$ cat src/rtl/hazard_controller.sv
// ---------------------------------------------------------------------------
// hazard_controller
//
// Pipeline hazard controller for the 5-stage MIPS core. Detects load-use
// hazards and HI/LO hazards against the multi-cycle multiply/divide unit
// (MDU), and turns them into stall controls. It also turns taken branches
// and jumps resolved in ID into an IF/ID flush. The MDU occupancy is tracked
// with a 4-bit latency counter and a small RUN/BUSY/HWAIT state machine.
// Saturating stall and flush counters support performance analysis.
//
// Parameters:
//   MDU_LATENCY  cycles the MDU occupies HI/LO after a mult/div leaves ID (1..15)
//   CNT_WIDTH    width of the performance counters
//
// Ports:
//   CLOCK              in   system clock, rising edge
//   RESET              in   synchronous, active-high reset
//   ID_Rs_IN[4:0]      in   rs field of the instruction in ID
//   ID_Rt_IN[4:0]      in   rt field of the instruction in ID
//   ID_UsesRt_IN       in   ID instruction reads rt as a source
//   IDEX_MemRead_IN    in   instruction in EX is a load
//   IDEX_Rt_IN[4:0]    in   destination register of the load in EX
//   ID_BranchTaken_IN  in   branch in ID resolved taken
//   ID_Jump_IN         in   j/jal/jr in ID
//   ID_MDUStart_IN     in   mult/multu/div/divu in ID
//   ID_ReadsHILO_IN    in   mfhi/mflo in ID
//   PCWrite_OUT        out  PC update enable
//   IFID_STALL_OUT     out  hold the IF/ID register
//   IFID_FLUSH_OUT     out  zero the IF/ID register
//   IDEX_FLUSH_OUT     out  insert a bubble into ID/EX
//   MDUBusy_OUT        out  MDU still occupies HI/LO (registered)
//   StallCount_OUT     out  saturating count of stalled cycles
//   FlushCount_OUT     out  saturating count of IF/ID flush cycles
// ---------------------------------------------------------------------------
module hazard_controller #(
  parameter int MDU_LATENCY = 4,
  parameter int CNT_WIDTH   = 32
) (
  input  logic                 CLOCK,
  input  logic                 RESET,
  input  logic [4:0]           ID_Rs_IN,
  input  logic [4:0]           ID_Rt_IN,
  input  logic                 ID_UsesRt_IN,
  input  logic                 IDEX_MemRead_IN,
  input  logic [4:0]           IDEX_Rt_IN,
  input  logic                 ID_BranchTaken_IN,
  input  logic                 ID_Jump_IN,
  input  logic                 ID_MDUStart_IN,
  input  logic                 ID_ReadsHILO_IN,
  output logic                 PCWrite_OUT,
  output logic                 IFID_STALL_OUT,
  output logic                 IFID_FLUSH_OUT,
  output logic                 IDEX_FLUSH_OUT,
  output logic                 MDUBusy_OUT,
  output logic [CNT_WIDTH-1:0] StallCount_OUT,
  output logic [CNT_WIDTH-1:0] FlushCount_OUT
);

  typedef enum logic [1:0] {
    RUN   = 2'd0,
    BUSY  = 2'd1,
    HWAIT = 2'd2
  } mduState_t;

  mduState_t            state_q, state_d;
  logic [3:0]           mduCount_q, mduCount_d;
  logic [CNT_WIDTH-1:0] stallCnt_q, stallCnt_d;
  logic [CNT_WIDTH-1:0] flushCnt_q, flushCnt_d;

  logic loadUse;
  logic hiloHazard;
  logic stall;
  logic flush;
  logic mduAccept;

  // Hazard detection. A load into $0 never produces a real value, so it can
  // never create a dependence. The HI/LO hazard also catches a second mult/div
  // while the first is still running, since both would fight over HI/LO.
  always_comb begin
    loadUse    = IDEX_MemRead_IN && (IDEX_Rt_IN != 5'd0) &&
                 ((IDEX_Rt_IN == ID_Rs_IN) ||
                  (ID_UsesRt_IN && (IDEX_Rt_IN == ID_Rt_IN)));
    hiloHazard = (mduCount_q != 4'd0) && (ID_ReadsHILO_IN || ID_MDUStart_IN);
    stall      = loadUse || hiloHazard;
    flush      = !stall && (ID_BranchTaken_IN || ID_Jump_IN);
    mduAccept  = ID_MDUStart_IN && !stall;
  end

  // Pipeline control outputs. A stall masks a branch/jump because the branch
  // is simply re-presented in ID next cycle. During reset the pipeline is
  // frozen with every control deasserted, including the PC write.
  always_comb begin
    PCWrite_OUT    = 1'b0;
    IFID_STALL_OUT = 1'b0;
    IFID_FLUSH_OUT = 1'b0;
    IDEX_FLUSH_OUT = 1'b0;
    if (!RESET) begin
      if (stall) begin
        IFID_STALL_OUT = 1'b1;
        IDEX_FLUSH_OUT = 1'b1;
      end else if (flush) begin
        PCWrite_OUT    = 1'b1;
        IFID_FLUSH_OUT = 1'b1;
      end else begin
        PCWrite_OUT    = 1'b1;
      end
    end
  end

  // MDU latency counter and FSM next state. The counter is loaded only when the
  // mult/div actually leaves ID; a start held up by any stall just lets the
  // running count continue to drain. The FSM follows the counter: RUN when it
  // will be empty, HWAIT while a HI/LO consumer is being held off, else BUSY.
  always_comb begin
    mduCount_d = mduCount_q;
    state_d    = state_q;
    if (mduAccept) begin
      mduCount_d = 4'(MDU_LATENCY);
    end else if (mduCount_q != 4'd0) begin
      mduCount_d = mduCount_q - 4'd1;
    end

    case (state_q)
      RUN: begin
        if (mduAccept) begin
          state_d = BUSY;
        end
      end
      BUSY: begin
        if (mduCount_d == 4'd0) begin
          state_d = RUN;
        end else if (hiloHazard) begin
          state_d = HWAIT;
        end
      end
      HWAIT: begin
        if (mduCount_d == 4'd0) begin
          state_d = RUN;
        end else if (!hiloHazard) begin
          state_d = BUSY;
        end
      end
      default: begin
        state_d = RUN;
      end
    endcase
  end

  // Performance counters stop at all-ones rather than wrapping, so a long run
  // reads as "at least this many" instead of a misleading small number.
  always_comb begin
    stallCnt_d = stallCnt_q;
    flushCnt_d = flushCnt_q;
    if (stall && (stallCnt_q != '1)) begin
      stallCnt_d = stallCnt_q + CNT_WIDTH'(1);
    end
    if (flush && (flushCnt_q != '1)) begin
      flushCnt_d = flushCnt_q + CNT_WIDTH'(1);
    end
  end

  // State registers. Reset abandons any MDU operation in flight.
  always_ff @(posedge CLOCK) begin
    if (RESET) begin
      state_q    <= RUN;
      mduCount_q <= 4'd0;
      stallCnt_q <= '0;
      flushCnt_q <= '0;
    end else begin
      state_q    <= state_d;
      mduCount_q <= mduCount_d;
      stallCnt_q <= stallCnt_d;
      flushCnt_q <= flushCnt_d;
    end
  end

  assign MDUBusy_OUT    = (state_q != RUN);
  assign StallCount_OUT = stallCnt_q;
  assign FlushCount_OUT = flushCnt_q;

endmodule

$ cat config.mk
export PLATFORM = asap7
export DESIGN_NAME = hazard_controller
export DESIGN_NICKNAME = d
export VERILOG_FILES = /design/src/rtl/hazard_controller.sv
export SDC_FILE = /design/constraint.sdc
export NUM_CORES = 1
export LEC_CHECK = 0
export ABC_CLOCK_PERIOD_IN_PS = 370
export BUFFER_PORTS_ARGS = -buffer_cell BUFx3_ASAP7_75t_R
export CAP_MARGIN = 20
export CORE_MARGIN = 1
export CORE_UTILIZATION = 60
export CORNER = BC
export CTS_CLUSTER_DIAMETER = 20
export CTS_CLUSTER_SIZE = 14
export DETAILED_ROUTE_END_ITERATION = 8
export GPL_TIMING_DRIVEN = 0
export PLACE_DENSITY = 0.84
export SYNTH_ARGS = -nofsm -noshare
export SYNTH_HDL_FRONTEND = slang
export SYNTH_SLANG_ARGS = --single-unit
$ cat constraint.sdc
# times in ps, capacitances in fF
create_clock -name CLOCK -period 370 [get_ports CLOCK]
set_input_delay 18.5 -clock CLOCK [delete_from_list [all_inputs] [get_ports CLOCK]]
set_output_delay 18.5 -clock CLOCK [all_outputs]
set_load 1 [all_outputs]
==> impl_metrics.json, run 1 <==
{
  "grt_pass1_wl_mm": 1.956,
  "syn2layout_area_growth_pct": 20.02,
  "fin_crit_sh": 0.7419,
  "synthArstFlopShare": 0,
  "wl_mm": 1.198,
  "hold_violations": 0,
  "fin_nets": 575,
  "synth_cells": 448,
  "outcome": "completed",
  "cts_setup_buffers": 0,
  "clk_latency_ps": 47,
  "htree_num_levels": 3,
  "routed-wl-m4_um": 146,
  "yosysWarnings": 1,
  "setup_viol": 0,
  "fin_cells": 627,
  "whs_endpoint": "state_q[0]$_SDFFE_PP0P_",
  "route.m3.wl_um": 571,
  "crit_chain": "OR5x1 > OR4x1 > BUFx6f > OR3x1 > OA211x2 > BUFx6f > BUFx12f > AO21x1 > OA211x2",
  "synth_area_um2": 56.75,
  "cts_sinks": 70,
  "gp_congestion": 0.5598,
  "die_height_um": 11.72,
  "routed-via-count": 4490,
  "cp.arrival_ps": 319,
  "cp-end-kind": "flip-flop",
  "hold-path-cell-count": 4,
  "fmax_mhz": 3643,
  "drive_above_1_share": 0.4004,
  "grt-ovfl-total": 0,
  "synth_top_area_cell": "DFFHQNx1",
  "drc": 0,
  "n_antenna_cell": 0,
  "rsz0062_at_grt": "no",
  "wire_per_inst_um": 1.911,
  "peakVddDrop_v": 0.002439,
  "io_buffers": 90,
  "min_from": "ID_ReadsHILO_IN",
  "clk_pin_slew_ps": 29,
  "cts_resized": 0,
  "period_needed_ps": 274.5,
  "synth_top_area_share": 0.3597,
  "crit_required_ps": 415,
  "synth.most_common_cell": "INVx1",
  "synthDistinctLibCells": 34,
  "cts_buffer_depth": 2,
  "slew_viol_final": 0,
  "yosys-top-cells-area": "DFFHQNx1 36%, INVx1 5.8%, XNOR2x2 5.4%",
  "std_cell_rows": 35,
  "synth_common_cells": "75 x INVx1, 70 x DFFHQNx1, 30 x OR3x1",
  "start_util": 0.6212,
  "rr_endpoint": "FlushCount_OUT[23]$_SDFFE_PP0P_",
  "avgSynthCellArea_um2": 0.1267,
  "worst-setup-path-type": "reg2reg",
  "clock_skew_ps": 5.251,
  "cts_tree": "built",
  "rr_startpoint": "FlushCount_OUT[6]$_SDFFE_PP0P_",
  "path_max_fanout": 10,
  "yosys_register_bits": 70,
  "p_leak_nw": 44.84,
  "tns_ps": 0,
  "core-area_um2": 91.34,
  "track_usage": 0.1079,
  "die_w_um": 11.72,
  "num_io_pins": 92,
  "first_pass_iters": 4,
  "via_per_inst": 7.161,
  "tightest_slew_ps": 63.33,
  "relSlewSlack": 0.8021,
  "drt_iter0_drc": 119,
  "numCtsBuffers": 9,
  "drv_cap": 0,
  "p_per_area_mw_per_mm2": 8239,
  "rr_worst_depth": 9,
  "wl_m2_um": 440,
  "yosysSeqAreaShare": 0.3597,
  "crit_slowest_cell": "DFFHQNx1",
  "ctsRootBufferMaster": "BUFx2",
  "dpl.hpwl_um": 939.8,
  "synthFlopType": "DFFHQNx1",
  "rrSetupSlack_ps": 95,
  "dpl.cell_count": 608,
  "grt_max_degree": 13,
  "hold_buffers": 3,
  "synth_nets": 471,
  "antenna_left": 0,
  "worst_hold_path_type": "in2reg",
  "grt_pass1_vias": 4311,
  "die_area_um2": 137.5,
  "critPathMaxStageDelay_ps": 53,
  "critical_path.startpoint_type": "flip-flop"
}
==> cell type report <==
cell class,instances,area (µm²)
buffer,21,1.881
clock buffer,11,0.8019
clock inverter,5,0.4228
fill,501,23.24
inverter,75,3.281
multi-input combinational,282,31.17
sequential,70,20.41
tap,70,2.041
timing repair buffer,93,8.092
==> cells in the final DEF (no fill, tap or decap), drive strengths merged, types with 5 or more instances in the layout <==
master / netlist / layout
BUF: 21 / 125
INV: 75 / 80
DFFHQN: 70 / 70
OR3: 31 / 31
AND3: 24 / 24
OR4: 24 / 24
AO21: 20 / 20
OA211: 20 / 20
OAI21: 20 / 20
NOR2: 19 / 19
XNOR2: 19 / 19
OR2: 17 / 17
AND2: 15 / 15
OR5: 14 / 14
NAND2: 9 / 9
OA21: 9 / 9
AOI21: 8 / 8
AOI211: 7 / 7
AO31: 6 / 6
AND5: 5 / 5
==> logic make-up (layout without fill, tap and decap cells) <==
| group | count (synthesis) | count (layout) | share of synthesized area |
|---|---|---|---|
| XOR/XNOR | 19 | 19 | 0.05370 |
| AO/OA/AOI/OAI | 100 | 100 | 0.2238 |
| flip-flops | 70 | 70 | 0.3597 |
| AND/OR/NAND/NOR | 163 | 163 | 0.2718 |
| buffers and inverters | 96 | 205 | 0.09096 |
==> where the power goes <==
part           total (mW)  internal, mW  switching, mW
Combinational       0.106        0.0503         0.0556
Sequential          0.298         0.291        0.00678
Clock               0.158        0.0484          0.109
Total               0.561         0.390          0.172
==> through the flow <==
step           setup WS [ps]  hold slack, ps  cell area (µm²)    util  power, mW
2_1_floorplan          110.4           29.91            56.75       -     0.3872
3_3_place_gp           96.29           37.95            66.66  0.7298     0.4127
3_5_place_dp           94.40           38.91            66.66  0.7298     0.4138
4_1_cts                98.47           7.137            68.10  0.7456     0.5613
5_1_grt                88.90           5.493            68.10  0.7456     0.5749
6_report               95.49           8.390            68.10  0.7456     0.5611
==> critical path, delay by kind of cell, from the launching register on <==
kind	cells	cell delay, ps
AO/OA/AOI/OAI	3	70
buffers and inverters	3	49
flip-flops	1	53
AND/OR/NAND/NOR	3	95
==> worst max-delay path by stage <==
stage	depth (start not counted)	slack (ps)	to	startpoint
after floorplan	8	110	FlushCount_OUT[7]$_SDFFE_PP0P_	FlushCount_OUT[15]$_SDFFE_PP0P_
after global placement	8	96	FlushCount_OUT[7]$_SDFFE_PP0P_	FlushCount_OUT[15]$_SDFFE_PP0P_
after detailed placement	8	94	FlushCount_OUT[7]$_SDFFE_PP0P_	FlushCount_OUT[15]$_SDFFE_PP0P_
after CTS	9	98	FlushCount_OUT[23]$_SDFFE_PP0P_	FlushCount_OUT[0]$_SDFFE_PP0P_
after global routing	9	89	FlushCount_OUT[23]$_SDFFE_PP0P_	FlushCount_OUT[6]$_SDFFE_PP0P_
final	9	95	FlushCount_OUT[23]$_SDFFE_PP0P_	FlushCount_OUT[6]$_SDFFE_PP0P_
==> flip-flops by register name (all words and copies together) (netlist names) <==
name            count
FlushCount_OUT     32
StallCount_OUT     32
mduCount_q          4
state_q             2
==> per-layer routing <==
metal	vias to the layer above	global-route usage	part of all wire
M2	2367	0.2423	0.37
M6	0	0	0
M3	293	0.2128	0.48
M5	0	0.03013	0.033
M4	56	0.04174	0.12
M7	-	0	0
M1	1774	-	-
Power figures use the tool's default switching activity.
==> run 2, diff against run 1 <==
==> config.mk (replaced) <==
export PLATFORM = asap7
export DESIGN_NAME = hazard_controller
export DESIGN_NICKNAME = d
export VERILOG_FILES = /design/src/rtl/hazard_controller.sv
export SDC_FILE = /design/constraint.sdc
export NUM_CORES = 1
export LEC_CHECK = 0
export ABC_CLOCK_PERIOD_IN_PS = 230
export BUFFER_PORTS_ARGS = -buffer_cell BUFx3_ASAP7_75t_R
export CAP_MARGIN = 20
export CORE_MARGIN = 1
export CORE_UTILIZATION = 50
export CORNER = BC
export CTS_CLUSTER_DIAMETER = 20
export CTS_CLUSTER_SIZE = 14
export DETAILED_ROUTE_END_ITERATION = 8
export GPL_TIMING_DRIVEN = 0
export PLACE_DENSITY = 0.75
export SYNTH_ARGS = -nofsm -noshare
export SYNTH_HDL_FRONTEND = slang
export SYNTH_SLANG_ARGS = --single-unit
==> constraint.sdc (replaced) <==
# times in ps, capacitances in fF
create_clock -name CLOCK -period 230 [get_ports CLOCK]
set_input_delay 11.5 -clock CLOCK [delete_from_list [all_inputs] [get_ports CLOCK]]
set_output_delay 11.5 -clock CLOCK [all_outputs]
set_load 1 [all_outputs]
==> run 2 against run 1 <==
Combinational power is 120% higher. Power is 92% higher. Clock-buffer cell count is 5 higher. Critical path type unchanged. Clock power is 140% higher. The flow now finishes with violations (setup timing). Worst setup slack worse by 110 ps. Hold slack worse by 4.4 ps.
==> impl_metrics.json, run 2 (synthesis gave the netlist of run 1 again) <==
{
  "antenna_left": 0,
  "rrSetupSlack_ps": -16,
  "whs_ps": 3.997,
  "fin_cells": 697,
  "violations": "setup timing",
  "peakVddDrop_v": 0.005758,
  "rr_endpoint": "FlushCount_OUT[23]$_SDFFE_PP0P_",
  "setup.worst_path.end": "FlushCount_OUT[23]$_SDFFE_PP0P_",
  "die_area_um2": 160.1,
  "start_util": 0.5092,
  "outcome": "complete, but fails checks",
  "first_pass_iters": 4,
  "p_leak_nw": 55.21,
  "p_per_area_mw_per_mm2": 14250,
  "num_io_pins": 92,
  "wire_per_inst_um": 1.898,
  "layout_common_cells": "150 x BUFx3, 75 x INVx1, 64 x DFFHQNx1, 29 x OR3x1, 24 x BUFx2",
  "worst-setup-path-type": "reg2reg",
  "clk_latency_ps": 47,
  "tightest_slew_ps": 56.39,
  "cp-end-kind": "flip-flop",
  "die_height_um": 12.65,
  "cts_buffer_depth": 2,
  "via_per_inst": 6.930,
  "fin_crit_sh": 1.071,
  "setup_slack_ps": -16.43,
  "wl_mm": 1.323,
  "route.m3.wl_um": 649,
  "gp_congestion": 0.5437,
  "grt_max_degree": 12,
  "drc": 0,
  "grt_pass1_wl_mm": 2.119,
  "wl_m2_um": 491,
  "numCtsBuffers": 9,
  "track_usage": 0.1010,
  "grt_pass1_vias": 4447,
  "hold_violations": 0,
  "cp.arrival_ps": 293,
  "drv_cap": 0,
  "routed-via-count": 4830,
  "fin_nets": 637,
  "slew_viol_final": 0,
  "clk_pin_slew_ps": 27,
  "rsz0062_at_grt": "yes",
  "crit_required_ps": 276,
  "std_cell_rows": 39,
  "drive_above_1_share": 0.4814,
  "path_max_fanout": 7,
  "die_w_um": 12.65,
  "fmax_mhz": 4058,
  "rr_startpoint": "FlushCount_OUT[6]$_SDFFE_PP0P_",
  "ctsRootBufferMaster": "BUFx2",
  "grt-ovfl-total": 0,
  "htree_num_levels": 3,
  "period_needed_ps": 246.4,
  "tns_ps": -376.9,
  "io_buffers": 90,
  "relSlewSlack": 0.8238,
  "routed-wl-m4_um": 137,
  "crit_path_start": "FlushCount_OUT[6]$_SDFFE_PP0P_",
  "fill_cells": 618,
  "worst_hold_path_type": "in2reg",
  "syn2layout_area_growth_pct": 33.20,
  "n_antenna_cell": 0,
  "setup_viol": 32,
  "clock_skew_ps": 4.475,
  "dpl.cell_count": 616,
  "cts_sinks": 70,
  "dpl.hpwl_um": 946.3,
  "rr_worst_depth": 7,
  "critical_path.startpoint_type": "flip-flop",
  "drt_iter0_drc": 66,
  "core-area_um2": 111.5,
  "final_common_cell": "BUFx3",
  "cts_tree": "built"
}
[run 2: power breakdown]
group,total [mW],switching (mW),internal [mW],leakage (nW)
clock,0.374,0.169,0.205,1.61
sequential,0.474,0.00613,0.468,11.8
combinational,0.229,0.107,0.121,41.8
[run 2: critical path, cell delays in order, from the launching register on]
cell	delay (ps)
DFFHQNx2	50
OR5x1	38
OR4x1	34
OR3x1	26
OA211x2	37
BUFx12f	17
AO21x1	15
OA211x2	25
[run 2: repair_timing]
| action | in CTS | in global routing |
|---|---|---|
| hold endpoints to repair | 7 | 0 |
| setup buffers | 46 | 15 |
| hold buffers | 4 | 0 |
| pin swaps | 25 | 21 |
| gates cloned | 2 | 0 |
| resized for setup | 19 | 5 |
| setup endpoints to repair | 56 | 50 |
[run 2: routing by layer]
metal,global-route usage,share of wire,up-vias
M1,-,-,1898
M2,0.2274,0.37,2549
M3,0.2009,0.49,319
M4,0.03583,0.10,64
M5,0.03016,0.034,0
M6,0,0,0
M7,0,0,-
[run 2: through the flow]
stage	utilization	power [mW]	area (µm²)	setup WS [ps]
detailed placement	0.6020	0.6696	67.10	-44.67
global placement	0.6020	0.6686	67.10	-43.38
global route	0.6782	1.103	75.58	-21.95
finish	0.6782	1.077	75.58	-16.43
floorplan	-	0.6263	56.95	-28.42
CTS	0.6663	1.070	74.26	-18.53
[run 2: area by class of cell]
| type | instances | area (µm²) | share of cell area |
|---|---|---|---|
| clock buffer | 16 | 1.983 | 0.02623 |
| sequential | 70 | 20.50 | 0.2712 |
| buffer | 19 | 1.925 | 0.02546 |
| tap | 78 | 2.274 | 0.03009 |
| inverter | 75 | 3.281 | 0.04340 |
| multi-input combinational | 282 | 31.57 | 0.4176 |
| timing repair buffer | 157 | 14.06 | 0.1860 |
[run 2: worst min-delay path by stage]
| stage | startpoint | to | slack, ps | cells past startpoint |
|---|---|---|---|---|
| 2_1_floorplan | ID_MDUStart_IN | state_q[1]$_SDFFE_PP0P_ | 23 | 3 |
| 3_3_place_gp | FlushCount_OUT[5]$_SDFFE_PP0P_ | FlushCount_OUT[5]$_SDFFE_PP0P_ | 38 | 1 |
| 3_5_place_dp | FlushCount_OUT[10]$_SDFFE_PP0P_ | FlushCount_OUT[10]$_SDFFE_PP0P_ | 39 | 1 |
| 4_1_cts | RESET | StallCount_OUT[11]$_SDFFE_PP0P_ | 3 | 4 |
| 5_1_grt | ID_MDUStart_IN | mduCount_q[2]$_SDFF_PP0_ | 0.03 | 4 |
| 6_report | ID_MDUStart_IN | mduCount_q[2]$_SDFF_PP0_ | 4 | 4 |
==> run 3, diff against run 2 <==
--- a/config.mk
+++ b/config.mk
@@ -15,7 +15,7 @@
 export CTS_CLUSTER_SIZE = 14
 export DETAILED_ROUTE_END_ITERATION = 8
 export GPL_TIMING_DRIVEN = 0
-export PLACE_DENSITY = 0.75
+export PLACE_DENSITY = 0.77
 export SYNTH_ARGS = -nofsm -noshare
 export SYNTH_HDL_FRONTEND = slang
 export SYNTH_SLANG_ARGS = --single-unit
==> run 3 against run 2 <==
Die area stayed put. Largest cell class unchanged. Register-to-register slack gained 5 ps. Sequential power barely moved. Utilization increased by 0.42 points. Clock skew increased by 0.37 ps. Sequential share of layout area fell by 0.13 points. Combinational power about the same. The run still ends with setup timing unresolved. Global-route usage increased by 0.073 points. Final area up 0.62%. Maximum frequency rose by 2.2%.
==> impl_metrics.json, run 3 (synthesis gave the netlist of run 1 again) <==
{
  "outcome": "complete, but fails checks",
  "violations": "setup timing",
  "cts_tree": "built",
  "setup_slack_ps": -11.07,
  "core-area_um2": 111.5,
  "cts_buffer_depth": 2,
  "std_cell_rows": 39,
  "total_power_uw": 952.6,
  "clock_skew_ps": 4.841,
  "via_per_inst": 6.784,
  "num_io_pins": 92,
  "n_antenna_cell": 0,
  "drt_iter0_drc": 82,
  "hold-path-cell-count": 4,
  "path_max_fanout": 5,
  "gp_congestion": 0.5391,
  "clk_pin_slew_ps": 26,
  "grt_max_degree": 12,
  "start_util": 0.5092,
  "io_buffers": 90,
  "grt-ovfl-total": 0,
  "grt_pass1_vias": 4434,
  "clk_latency_ps": 47,
  "rsz0062_at_grt": "yes",
  "syn2layout_area_growth_pct": 34.02,
  "slew_viol_final": 0,
  "tightest_slew_ps": 53.44,
  "layout_common_cells": "160 x BUFx3, 75 x INVx1, 62 x DFFHQNx1, 29 x OR3x1, 27 x BUFx2",
  "die_w_um": 12.65,
  "p_per_area_mw_per_mm2": 12530,
  "fmax_mhz": 4148,
  "fin_crit_sh": 1.048,
  "drc": 0,
  "critical_path.startpoint_type": "flip-flop",
  "final_area_um2": 76.05,
  "cts_sinks": 70,
  "final_common_cell": "BUFx3",
  "drv_cap": 0,
  "cp-end-kind": "flip-flop",
  "crit_required_ps": 269,
  "drive_above_1_share": 0.4928,
  "die_area_um2": 160.1,
  "dpl.hpwl_um": 933.4,
  "peakVddDrop_v": 0.004698,
  "worst_hold_path_type": "in2reg",
  "track_usage": 0.1017,
  "hold_violations": 0,
  "htree_num_levels": 3,
  "setup_viol": 24,
  "cp.arrival_ps": 280,
  "wire_per_inst_um": 1.911,
  "first_pass_iters": 3,
  "relSlewSlack": 0.8330,
  "grt_pass1_wl_mm": 2.110,
  "fill_cells": 570,
  "postPlaceCellArea_um2": 67.10,
  "fin_util": 0.6824,
  "p_leak_nw": 56.06,
  "die_height_um": 12.65,
  "period_needed_ps": 241.1,
  "ctsRootBufferMaster": "BUFx2",
  "antenna_left": 0,
  "fin_nets": 648,
  "rr_worst_depth": 7,
  "numCtsBuffers": 9,
  "routed-via-count": 4796,
  "worst-setup-path-type": "reg2reg",
  "wl_mm": 1.351
}
-- run 3: cell types whose count changed in the layout (fill, tap and decap cells not counted), moves of 2 or more --
cell      before  now
BUFx12         2    0
BUFx2         24   27
BUFx3        150  160
DFFHQNx1      64   62
DFFHQNx2       6    8
NAND2x1        7    9
NAND2x2        2    0
-- run 3: final timing paths --
check / startpoint / end / slack (ps)
worst max register to register: FlushCount_OUT[14]$_SDFFE_PP0P_ / FlushCount_OUT[0]$_SDFFE_PP0P_ / -11
worst min register to register: FlushCount_OUT[5]$_SDFFE_PP0P_ / FlushCount_OUT[5]$_SDFFE_PP0P_ / 40
worst max-delay path: FlushCount_OUT[14]$_SDFFE_PP0P_ / FlushCount_OUT[0]$_SDFFE_PP0P_ / -11
worst min-delay path: RESET / StallCount_OUT[11]$_SDFFE_PP0P_ / 5
-- run 3: final cells by class --
type | instances | area (µm²) | share of cell area
buffer | 18 | 1.866 | 0.02454
clock buffer | 14 | 1.108 | 0.01457
clock inverter | 1 | 0.07290 | 0.0009586
inverter | 75 | 3.281 | 0.04314
multi-input combinational | 282 | 31.86 | 0.4189
sequential | 70 | 20.53 | 0.2699
tap | 78 | 2.274 | 0.02991
timing repair buffer | 169 | 15.06 | 0.1980
-- run 3: routing by layer --
layer  vias up  wire, µm  track usage
M4          57       145      0.03460
M6           0         0            0
M7           -         0            0
M2        2497       482       0.2187
M1        1918         -            -
M5           0        41      0.03219
M3         324       681       0.2107
-- run 3: what timing repair did --
action,CTS,global route
endpoints found under the setup margin,55,46
cloned,1,2
pin swaps,25,24
gates resized for setup,17,11
hold buffers,3,1
endpoints found under the hold margin,7,1
setup buffers,49,24
-- run 3: through the flow --
| step | setup WS [ps] | cells | hold slack (ps) | setup TNS [ps] |
|---|---|---|---|---|
| 6_report | -11.07 | 707 | 4.659 | -115.5 |
| 5_1_grt | -13.91 | 707 | 0.9486 | -244.1 |
| 4_1_cts | -9.090 | 683 | 0.3015 | -140.0 |
| 3_5_place_dp | -43.77 | 616 | 39.08 | -832.3 |
| 3_3_place_gp | -42.57 | 616 | 38.22 | -814.0 |
| 2_1_floorplan | -28.42 | 448 | 22.91 | -205.0 |
-- run 3: critical path, cell delays in order (launching register included) --
cell and delay [ps]:
DFFHQNx2 48, OR5x1 35, OR4x2 34, OR3x1 25, OA211x2 37, BUFx6f 18, XNOR2x2 20, AND2x2 14
-- run 3: report_power, final --
| group | total (mW) | switching [mW] | leakage [nW] | internal (mW) |
|---|---|---|---|---|
| logic | 0.228 | 0.108 | 43.4 | 0.120 |
| clock network | 0.251 | 0.159 | 0.745 | 0.0914 |
| registers | 0.474 | 0.00607 | 11.9 | 0.468 |
